## src/rtl/lfsr_gen_if.sv

```systemverilog
// lfsr_gen_if: bundle of the control and observation signals of lfsr_gen.
//
// Ports (signals carried by the interface):
//   load, seed          seed load request and value
//   en                  free-running step enable
//   burst_start,        burst request and its step count
//   burst_len
//   burst_busy          burst in progress (registered)
//   burst_done          one-cycle pulse after the final burst step
//   q                   serial PRBS bit (feedback of current state)
//   state               current LFSR state
//   wrap                one-cycle pulse when the sequence returns to its seed
//   seed_err            sticky flag: last load carried an all-zero seed
//   fsm_run             debug view of the burst FSM (1 = RUN)
//
// Handshake: burst_start is a single-cycle request sampled on the rising
// edge. It is accepted only while burst_busy is low, no load is present and
// burst_len is nonzero; otherwise it is silently dropped. burst_busy acts as
// the "not ready" indication for further requests, and burst_done marks
// completion. load and en have no handshake and act on the edge they are
// sampled high.
interface lfsr_gen_if #(
  parameter int WIDTH = 16,
  parameter int CNT_W = 16
);
  logic             load;
  logic [WIDTH-1:0] seed;
  logic             en;
  logic             burst_start;
  logic [CNT_W-1:0] burst_len;
  logic             burst_busy;
  logic             burst_done;
  logic             q;
  logic [WIDTH-1:0] state;
  logic             wrap;
  logic             seed_err;
  logic             fsm_run;

  modport master (
    output load, seed, en, burst_start, burst_len,
    input  burst_busy, burst_done, q, state, wrap, seed_err, fsm_run
  );

  modport slave (
    input  load, seed, en, burst_start, burst_len,
    output burst_busy, burst_done, q, state, wrap, seed_err, fsm_run
  );
endinterface

```

## src/rtl/lfsr_gen.sv

```systemverilog
// lfsr_gen: parametrised Fibonacci LFSR with seed load, free-run enable,
// counted bursts with a done pulse, wrap detection and zero-seed guard.
//
// Ports:
//   clk   rising-edge clock
//   rst   synchronous active-high reset
//   bus   lfsr_gen_if.slave (load/seed/en/burst_* in; state/q/flags out)
module lfsr_gen #(
  parameter int               WIDTH      = 16,
  parameter logic [WIDTH-1:0] TAPS       = 16'hD008,
  parameter logic [WIDTH-1:0] RESET_SEED = {{(WIDTH-1){1'b0}}, 1'b1},
  parameter int               CNT_W      = 16
) (
  input logic        clk,
  input logic        rst,
  lfsr_gen_if.slave  bus
);

  typedef enum logic {IDLE, RUN} fsm_t;

  localparam logic [WIDTH-1:0] ONE_SEED = {{(WIDTH-1){1'b0}}, 1'b1};

  fsm_t             fsm_r, fsm_next;
  logic [CNT_W-1:0] rem_r, rem_next;
  logic             done_next;
  logic [WIDTH-1:0] state_r, ref_seed_r, state_step;
  logic             done_r, wrap_r, seed_err_r;
  logic             fb, step_now;

  assign fb         = ^(state_r & TAPS);
  assign state_step = {state_r[WIDTH-2:0], fb};
  // en during a burst is absorbed: at most one step per cycle either way.
  assign step_now   = bus.en | (fsm_r == RUN);

  // Burst FSM next-state. A load overrides everything (aborts a burst and
  // blocks a coincident start); reset is handled in the register process.
  always_comb begin
    fsm_next  = fsm_r;
    rem_next  = rem_r;
    done_next = 1'b0;
    unique case (fsm_r)
      IDLE: begin
        if (bus.burst_start && (bus.burst_len != '0)) begin
          fsm_next = RUN;
          rem_next = bus.burst_len;
        end
      end
      RUN: begin
        rem_next = rem_r - CNT_W'(1);
        if (rem_r == CNT_W'(1)) begin
          fsm_next  = IDLE;
          done_next = 1'b1;
        end
      end
      default: fsm_next = IDLE;
    endcase
    if (bus.load) begin
      fsm_next  = IDLE;
      rem_next  = '0;
      done_next = 1'b0;
    end
  end

  always_ff @(posedge clk) begin
    if (rst) begin
      fsm_r      <= IDLE;
      rem_r      <= '0;
      state_r    <= RESET_SEED;
      ref_seed_r <= RESET_SEED;
      done_r     <= 1'b0;
      wrap_r     <= 1'b0;
      seed_err_r <= 1'b0;
    end else begin
      fsm_r  <= fsm_next;
      rem_r  <= rem_next;
      done_r <= done_next;
      if (bus.load) begin
        wrap_r <= 1'b0;
        // A zero seed would lock the register; substitute 1 and flag it.
        if (bus.seed == '0) begin
          state_r    <= ONE_SEED;
          ref_seed_r <= ONE_SEED;
          seed_err_r <= 1'b1;
        end else begin
          state_r    <= bus.seed;
          ref_seed_r <= bus.seed;
          seed_err_r <= 1'b0;
        end
      end else if (step_now) begin
        state_r <= state_step;
        wrap_r  <= (state_step == ref_seed_r);
      end else begin
        wrap_r <= 1'b0;
      end
    end
  end

  assign bus.state      = state_r;
  assign bus.q          = fb;
  assign bus.burst_busy = (fsm_r == RUN);
  assign bus.burst_done = done_r;
  assign bus.wrap       = wrap_r;
  assign bus.seed_err   = seed_err_r;
  assign bus.fsm_run    = (fsm_r == RUN);

endmodule

```

## src/flat_wrapper.sv

```systemverilog
// flat-port wrapper written by rule: the top's interface ports become plain ports
module lfsr_gen_flat 
#(
  parameter int               WIDTH      = 16,
  parameter logic [WIDTH-1:0] TAPS       = 16'hD008,
  parameter logic [WIDTH-1:0] RESET_SEED = {{(WIDTH-1){1'b0}}, 1'b1},
  parameter int               CNT_W      = 16
)
  (clk, rst, bus_load, bus_seed, bus_en, bus_burst_start, bus_burst_len, bus_burst_busy, bus_burst_done, bus_q, bus_state, bus_wrap, bus_seed_err, bus_fsm_run);
  lfsr_gen_if #(.WIDTH(WIDTH), .CNT_W(CNT_W)) bus_i ();
  input logic clk;
  input logic rst;
  input wire logic [$bits(bus_i.load)-1:0] bus_load;
  input wire logic [$bits(bus_i.seed)-1:0] bus_seed;
  input wire logic [$bits(bus_i.en)-1:0] bus_en;
  input wire logic [$bits(bus_i.burst_start)-1:0] bus_burst_start;
  input wire logic [$bits(bus_i.burst_len)-1:0] bus_burst_len;
  output wire logic [$bits(bus_i.burst_busy)-1:0] bus_burst_busy;
  output wire logic [$bits(bus_i.burst_done)-1:0] bus_burst_done;
  output wire logic [$bits(bus_i.q)-1:0] bus_q;
  output wire logic [$bits(bus_i.state)-1:0] bus_state;
  output wire logic [$bits(bus_i.wrap)-1:0] bus_wrap;
  output wire logic [$bits(bus_i.seed_err)-1:0] bus_seed_err;
  output wire logic [$bits(bus_i.fsm_run)-1:0] bus_fsm_run;
  assign bus_i.load = bus_load;
  assign bus_i.seed = bus_seed;
  assign bus_i.en = bus_en;
  assign bus_i.burst_start = bus_burst_start;
  assign bus_i.burst_len = bus_burst_len;
  assign bus_burst_busy = bus_i.burst_busy;
  assign bus_burst_done = bus_i.burst_done;
  assign bus_q = bus_i.q;
  assign bus_state = bus_i.state;
  assign bus_wrap = bus_i.wrap;
  assign bus_seed_err = bus_i.seed_err;
  assign bus_fsm_run = bus_i.fsm_run;
  lfsr_gen #(.WIDTH(WIDTH), .TAPS(TAPS), .RESET_SEED(RESET_SEED), .CNT_W(CNT_W)) u_core (.clk(clk), .rst(rst), .bus(bus_i));
endmodule
```

## config.mk

```make
export PLATFORM = ihp-sg13g2
export DESIGN_NAME = lfsr_gen_flat
export DESIGN_NICKNAME = d
export VERILOG_FILES = /design/src/rtl/lfsr_gen_if.sv /design/src/rtl/lfsr_gen.sv /design/src/flat_wrapper.sv
export SDC_FILE = /design/constraint.sdc
export NUM_CORES = 1
export LEC_CHECK = 0
export ABC_AREA = 1
export BUFFER_PORTS_ARGS = -buffer_cell sg13g2_buf_2
export CAP_MARGIN = 20
export CORE_MARGIN = 17
export CORE_UTILIZATION = 55
export CTS_CLUSTER_SIZE = 7
export DETAILED_ROUTE_END_ITERATION = 8
export PLACE_DENSITY = 0.8
export SYNTH_ARGS = -nofsm -noshare
export SYNTH_HDL_FRONTEND = slang
export SYNTH_SLANG_ARGS = --single-unit
```

## constraint.sdc

```tcl
create_clock -name clk -period 1.3 [get_ports clk]
set_input_delay 0.26 -clock clk [delete_from_list [all_inputs] [get_ports clk]]
set_output_delay 0.26 -clock clk [all_outputs]
set_load 0.02 [all_outputs]
```

==> Flow_metrics.wiki, run 1 <==
{| class="wikitable"
! Metric !! Value
|-
| Critical Path Sink Type || primary output
|-
| Routability congestion estimate || a little under 0.5
|-
| DIE HEIGHT || between 100 and 150 µm
|-
| Final antenna diode count || 0
|-
| Worst relative slew slack || about nine tenths
|-
| Cell type with the largest total area after synthesis || dfrbpq_1
|-
| Total number of vias || 2863
|-
| Total number of yosys warnings || 1
|-
| Boundary Pins || 59
|-
| Die width || 133 µm
|-
| Leak || a little under 200 nW
|-
| Shortest clock period the worst path allows after layout || roughly 1.2 ns
|-
| Worst min-delay path class || in2reg
|-
| Routed wire length || 10.9 mm
|-
| Maximum vdd ir drop || slightly above 7 mV
|-
| Overall fraction of global-route tracks in use || under 10%
|-
| Part of the cycle the worst path needs || between 90% and 100%
|-
| Worst setup path startpoint || u_core.bus.burst_busy$_SDFF_PP0_
|-
| Crit path max fanout || 8
|-
| Average detailed-routed wire length per instance || 21.1 µm
|-
| Antenna violations before repair || 0
|-
| Residual antenna-violating net count after detailed routing || 0
|-
| Number of max-fanout violations in the final report || 0
|-
| Number of rows created at floorplan || 25
|-
| End-of-flow core utilization || 70.0%
|-
| CTS tree || built
|-
| First-pass GRT wire length || ~18 mm
|-
| Fmax || 845 MHz
|-
| Source of the worst register-to-register timing path || u_core.rem_r[0]$_SDFFE_PP0P_
|-
| Cells taking the most area after synthesis || dfrbpq_1, nand2_1, a21oi_1
|-
| Root cell of the clock tree || buf_4
|-
| Final count of hold timing violations || 0
|-
| Insertion delay to the later sink of the worst-skew pair || 0.23 ns
|-
| Seq cells post-synth || 52
|-
| CTS Hold Buffers Added || 0
|-
| Distinct cell type count after synthesis || 24
|-
| Number of DRC markers in iteration 0 || roughly 160
|-
| Clk sinks || 52
|-
| Initial DRT Pass Iterations || 4
|-
| Cell area after placement || between 6000 and 7000 µm²
|-
| Share of post-route cells with drive strength above 1 || between 10% and 20%
|-
| Portion of synthesized cell area occupied by the leading cell type || a little under half
|-
| Count of nets after finishing || 550
|-
| Initial Util || between 50 and 60%
|-
| Largest buffer count on any clock path || 2
|-
| Critical Path Source Type || flip-flop
|-
| Mean Syn Cell Area || roughly 14 µm²
|-
| Number of I/O port buffers || between 50 and 60
|-
| Placeable Area || around 9300 µm²
|-
| Synth-to-layout area growth || 21.3%
|-
| Post-route design area || 6480 µm²
|-
| Remaining Overflow, GRT || 0
|-
| Largest net degree at the start of global routing || 9
|-
| Sum of net half-perimeters after detailed placement || between 8 and 9 mm
|-
| Total of endpoints with negative setup slack in the final report || 0
|-
| Pwr per Cell Area || between 500 and 600 nW/µm²
|-
| Drt via density || around 5.6
|-
| Number of slew-limit violations in the final report || 0
|-
| Worst-case clock skew || slightly above 0.008 ns
|-
| Worst-Margin Slew || around 0.25 ns
|-
| Number of levels in the clock H-tree || 3
|-
| Number of instances in the synthesized netlist || between 300 and 400
|-
| Full die area || between 15000 and 20000 µm²
|-
| Worst slack, placed || 0.0695 ns
|-
| Leading cell types in the layout, fill and taps excluded || nand2_1, a21oi_1, buf_2
|-
| Post-synthesis sequential area ratio || between 40 and 50%
|-
| Accumulated negative setup slack || 0 ns
|-
| Syn Std Cell Area || 5340 µm²
|-
| Total of max-cap violations || 0
|-
| CTS buffer count || 9
|-
| Clock transition at path regs || 0.05 ns
|-
| Remaining routing DRC violations || 0
|-
| Outcome || completed
|-
| CP Data Required Time || approximately 1.0 ns
|-
| Most common cell after layout, fill and taps aside || nand2_1
|-
| Number of global-route vias before repair || between 3000 and 4000
|-
| Well Taps || 0
|-
| Startpoint of the most critical hold path || rst
|-
| Worst-case setup margin in the final layout || about 0.12 ns
|-
| Arrival time reported for the critical path endpoint || 0.92 ns
|-
| Setup repair after global routing missed its margin || no
|-
| Critical path class || reg2out
|}
==> per-layer routing <==
layer   GRT usage (%)  routed length [µm]  vias up
Metal1              -                   -     1517
Metal2           20.8                5450     1289
Metal3           15.2                5220       57
Metal4              0                 195        0
Metal5              0                   0        -
==> worst max-delay path, cell delays in order, from the launching register on <==
cell	delay [ns]
dfrbpq_1	0.30
buf_1	0.23
buf_2	0.16
==> worst paths after layout <==
check / end / slack [ns] / cells after the start
max reg2reg: u_core.rem_r[12]$_SDFFE_PP0P_ / 0.16 / 8
min reg2reg: u_core.rem_r[9]$_SDFFE_PP0P_ / 0.30 / 2
max: bus_burst_busy / 0.12 / 2
min: u_core.bus.state[1]$_SDFFE_PP0P_ / 0.21 / 2
==> kinds of logic (layout without fill, tap and decap cells) <==
group | after synthesis | in the layout | share of synthesized area (%)
simple gates | 176 | 176 | 26.9
compound gates | 94 | 94 | 16.9
flops | 52 | 52 | 47.7
buf+inv | 46 | 129 | 5.20
xor+xnor | 12 | 12 | 3.26
other cells | 1 | 52 | 0.136
==> cell usage after synthesis <==
library cell and instances:
nand2_1 73, a21oi_1 58, dfrbpq_1 52, nor2_1 41
inv_1 32, a22oi_1 21, nand3_1 13, o21ai_1 13
buf_1 12, nor2b_1 11, xnor2_1 10, nand2b_1 8
nor2_2 8, nand2_2 7, nand4_1 5, nor3_1 5
nor4_1 3, a21oi_2 2, xor2_1 2, and3_1 1
buf_2 1, inv_2 1, or2_1 1, tiehi 1
==> repair_timing <==
item | CTS | global route
setup endpoints to repair | 0 | 2
setup buffers | 0 | 2
resized for setup | 0 | 1
==> area by class of cell <==
class                           instances  area [µm²]
Sequential cell                        52        2550
Clock inverter                          4        21.8
Fill cell                             469        2770
Timing Repair Buffer                   83         708
Multi-Input combinational cell        282        2510
Clock buffer                            9         131
Inverter                               33         181
Tie cell                               52         377
==> registers in the layout, summed over array words and instances (netlist names) <==
name,count
u_core.bus.burst_done,1
u_core.bus.wrap,1
u_core.bus.seed_err,1
u_core.bus.state,16
u_core.rem_r,16
u_core.bus.burst_busy,1
u_core.ref_seed_r,16
==> power by group <==
part | internal (mW) | total (mW) | switching [mW]
logic | 0.173 | 0.452 | 0.280
registers | 2.24 | 2.29 | 0.0482
clock network | 0.265 | 0.605 | 0.340
total | 2.68 | 3.35 | 0.668
==> per-stage QoR <==
stage,cells,hold WS [ns],power (mW)
finish,515,0.206,3.35
global route,515,0.195,3.48
CTS,513,0.199,3.36
detailed placement,500,0.284,2.76
global placement,500,0.291,2.75
floorplan,432,0.267,2.59
(Power assumes the default switching activity.)
==> run 2: changes to the inputs <==
--- a/config.mk
+++ b/config.mk
@@ -13,6 +13,7 @@
 export CTS_CLUSTER_SIZE = 7
 export DETAILED_ROUTE_END_ITERATION = 8
 export PLACE_DENSITY = 0.8
+export RECOVER_POWER = 50
 export SYNTH_ARGS = -nofsm -noshare
 export SYNTH_HDL_FRONTEND = slang
 export SYNTH_SLANG_ARGS = --single-unit
==> Flow_metrics.wiki, run 2 (same netlist as run 1, synthesis figures left out) <==
{| class="wikitable"
! Metric !! Value
|-
| Outcome || completed (unchanged)
|-
| Fmax || 845 MHz (about the same)
|-
| Critical Path Sink Type || primary output (unchanged)
|-
| Number of rows created at floorplan || 25 (unchanged)
|-
| Critical Path Source Type || flip-flop (unchanged)
|-
| WL Metal3 || 5.25 mm (was 5.22 mm)
|-
| Maximum vdd ir drop || 7.26 mV (about the same)
|-
| Overall power consumption || 3.34 mW (was 3.35 mW)
|-
| End-of-flow core utilization || 69.6% (was 70.0%)
|-
| Routability congestion estimate || 0.496 (unchanged)
|-
| Worst hold stages || 2 (unchanged)
|-
| Drt via density || 5.56 (about the same)
|-
| Well Taps || 0 (unchanged)
|-
| Depth of the worst register-to-register path || 8 (unchanged)
|-
| Total Metal4 wirelength after detailed routing || 215 µm (was 195 µm)
|-
| Worst-Margin Slew || 0.393 ns (was 0.245 ns)
|-
| Accumulated negative setup slack || 0 ns (unchanged)
|-
| Clock transition at path regs || 0.05 ns (about the same)
|-
| Remaining Overflow, GRT || 0 (unchanged)
|-
| Worst relative slew slack || 84.3% (was 90.2%)
|-
| Crit path max fanout || 8 (unchanged)
|-
| Full die area || 17600 µm² (unchanged)
|-
| CTS tree || built (unchanged)
|-
| Worst min-delay path class || in2reg (unchanged)
|-
| Total of endpoints with negative setup slack in the final report || 0 (unchanged)
|-
| Remaining routing DRC violations || 0 (unchanged)
|-
| Clk sinks || 52 (unchanged)
|-
| Leading cell types in the layout, fill and taps excluded || nand2_1, a21oi_1, tiehi (was nand2_1, a21oi_1, buf_2)
|-
| Arrival time reported for the critical path endpoint || 0.92 ns (about the same)
|-
| Synth-to-layout area growth || 20.5% (was 21.3%)
|-
| Number of global-route vias before repair || 3044 (unchanged)
|-
| Total of max-cap violations || 0 (unchanged)
|-
| Residual antenna-violating net count after detailed routing || 0 (unchanged)
|-
| Initial DRT Pass Iterations || 4 (unchanged)
|-
| Setup repair after global routing missed its margin || no (unchanged)
|-
| Largest buffer count on any clock path || 2 (unchanged)
|-
| Worst setup path startpoint || u_core.bus.burst_busy$_SDFF_PP0_ (unchanged)
|-
| Critical path class || reg2out (unchanged)
|-
| Sum of net half-perimeters after detailed placement || 8.81 mm (unchanged)
|-
| Part of the cycle the worst path needs || 91.0% (about the same)
|-
| Total number of vias || 2861 (was 2863)
|-
| CP Data Required Time || 1.04 ns (about the same)
|-
| Source of the worst register-to-register timing path || u_core.rem_r[0]$_SDFFE_PP0P_ (unchanged)
|-
| Number of DRC markers in iteration 0 || 147 (was 156)
|-
| Endpoint of the most critical register-to-register path || u_core.rem_r[12]$_SDFFE_PP0P_ (unchanged)
|-
| Overall fraction of global-route tracks in use || 8.84% (unchanged)
|-
| Placeable Area || 9250 µm² (unchanged)
|-
| Number of I/O port buffers || 58 (unchanged)
|-
| First-pass GRT wire length || 17.9 mm (unchanged)
|-
| Number of buffer and inverter stages on the critical path || 2 (unchanged)
|-
| Routed wire length || 10.9 mm (unchanged)
|-
| Root cell of the clock tree || buf_4 (unchanged)
|-
| Initial Util || 57.7% (unchanged)
|-
| Cell family with most CP delay || buffers and inverters (unchanged)
|-
| Pwr per Cell Area || 519 nW/µm² (was 517 nW/µm²)
|-
| Final count of hold timing violations || 0 (unchanged)
|-
| Boundary Pins || 59 (unchanged)
|-
| DIE HEIGHT || 133 µm (unchanged)
|-
| WHS Endpoint || u_core.bus.state[1]$_SDFFE_PP0P_ (unchanged)
|-
| Die width || 133 µm (unchanged)
|-
| Most common cell after layout, fill and taps aside || nand2_1 (unchanged)
|-
| Number of slew-limit violations in the final report || 0 (unchanged)
|-
| Insertion delay to the later sink of the worst-skew pair || 0.23 ns (about the same)
|-
| Worst reg2reg setup slack || 0.16 ns (about the same)
|-
| Share of post-route cells with drive strength above 1 || 12.6% (was 16.7%)
|-
| Cell with the largest stage delay on the worst path || dfrbpq_1 (unchanged)
|-
| Shortest clock period the worst path allows after layout || 1.18 ns (about the same)
|-
| Worst-case clock skew || 0.00835 ns (was 0.00813 ns)
|-
| Antenna violations before repair || 0 (unchanged)
|-
| Total routed wire length on the Metal2 layer || 5.40 mm (was 5.45 mm)
|-
| Crit path cell chain || buf_1 > buf_2 (unchanged)
|-
| Average detailed-routed wire length per instance || 21.1 µm (unchanged)
|-
| CTS buffer count || 9 (unchanged)
|-
| Startpoint of the most critical hold path || rst (unchanged)
|-
| Largest net degree at the start of global routing || 9 (unchanged)
|-
| Count of nets after finishing || 550 (unchanged)
|-
| Delay of the slowest cell on the worst path || 0.30 ns (about the same)
|-
| Number of max-fanout violations in the final report || 0 (unchanged)
|-
| Number of levels in the clock H-tree || 3 (unchanged)
|-
| Leak || 197 nW (was 198 nW)
|-
| Final antenna diode count || 0 (unchanged)
|}
run 2: changes by cell type in the layout (fill, tap and decap cells not counted):
cell     delta
buf_2      -20
buf_1      +20
a21oi_1     +1
a21oi_2     -1
run 2: how the worst max path moves through the flow:
stage	to	slack [ns]	cells after the start
after floorplan	u_core.bus.wrap$_SDFF_PP0_	0.29	5
after global placement	u_core.rem_r[4]$_SDFFE_PP0P_	0.11	10
after detailed placement	u_core.rem_r[4]$_SDFFE_PP0P_	0.07	10
after CTS	bus_q	0.04	3
after global routing	u_core.rem_r[13]$_SDFFE_PP0P_	0.03	9
final	bus_burst_busy	0.12	2
run 2: area by class of cell:
type | instances | area, µm²
repair buffers | 83 | 671
fillers | 480 | 2820
flip-flops and latches | 52 | 2550
multi-input cells | 282 | 2510
inverters | 33 | 181
clock inverters | 4 | 21.8
clock buffers | 9 | 131
tie cells | 52 | 377
run 2: what timing repair did:
| action | 4_1_cts | 5_1_grt |
|---|---|---|
| hold buffers | 0 | 0 |
| gates resized for setup | 0 | 1 |
| setup buffers | 0 | 2 |
| setup endpoints to repair | 0 | 2 |
run 2: stage by stage:
stage | setup WS, ns | area (µm²) | cells | hold WS [ns]
after floorplan | 0.289 | 5710 | 432 | 0.267
after global placement | 0.110 | 6310 | 500 | 0.291
after detailed placement | 0.0695 | 6310 | 500 | 0.284
after CTS | 0.0444 | 6460 | 513 | 0.199
after global routing | 0.0306 | 6440 | 515 | 0.195
final | 0.117 | 6440 | 515 | 0.206
run 2: where the power goes:
part	switching (mW)	internal, mW
logic	0.279	0.166
clock network	0.340	0.265
registers	0.0473	2.24
run 2: layer usage:
layer	vias up	GRT usage, %	share of wire (%)
Metal4	0	0	2.0
Metal1	1517	-	-
Metal5	-	0	0
Metal3	53	15.2	48
Metal2	1291	20.8	50
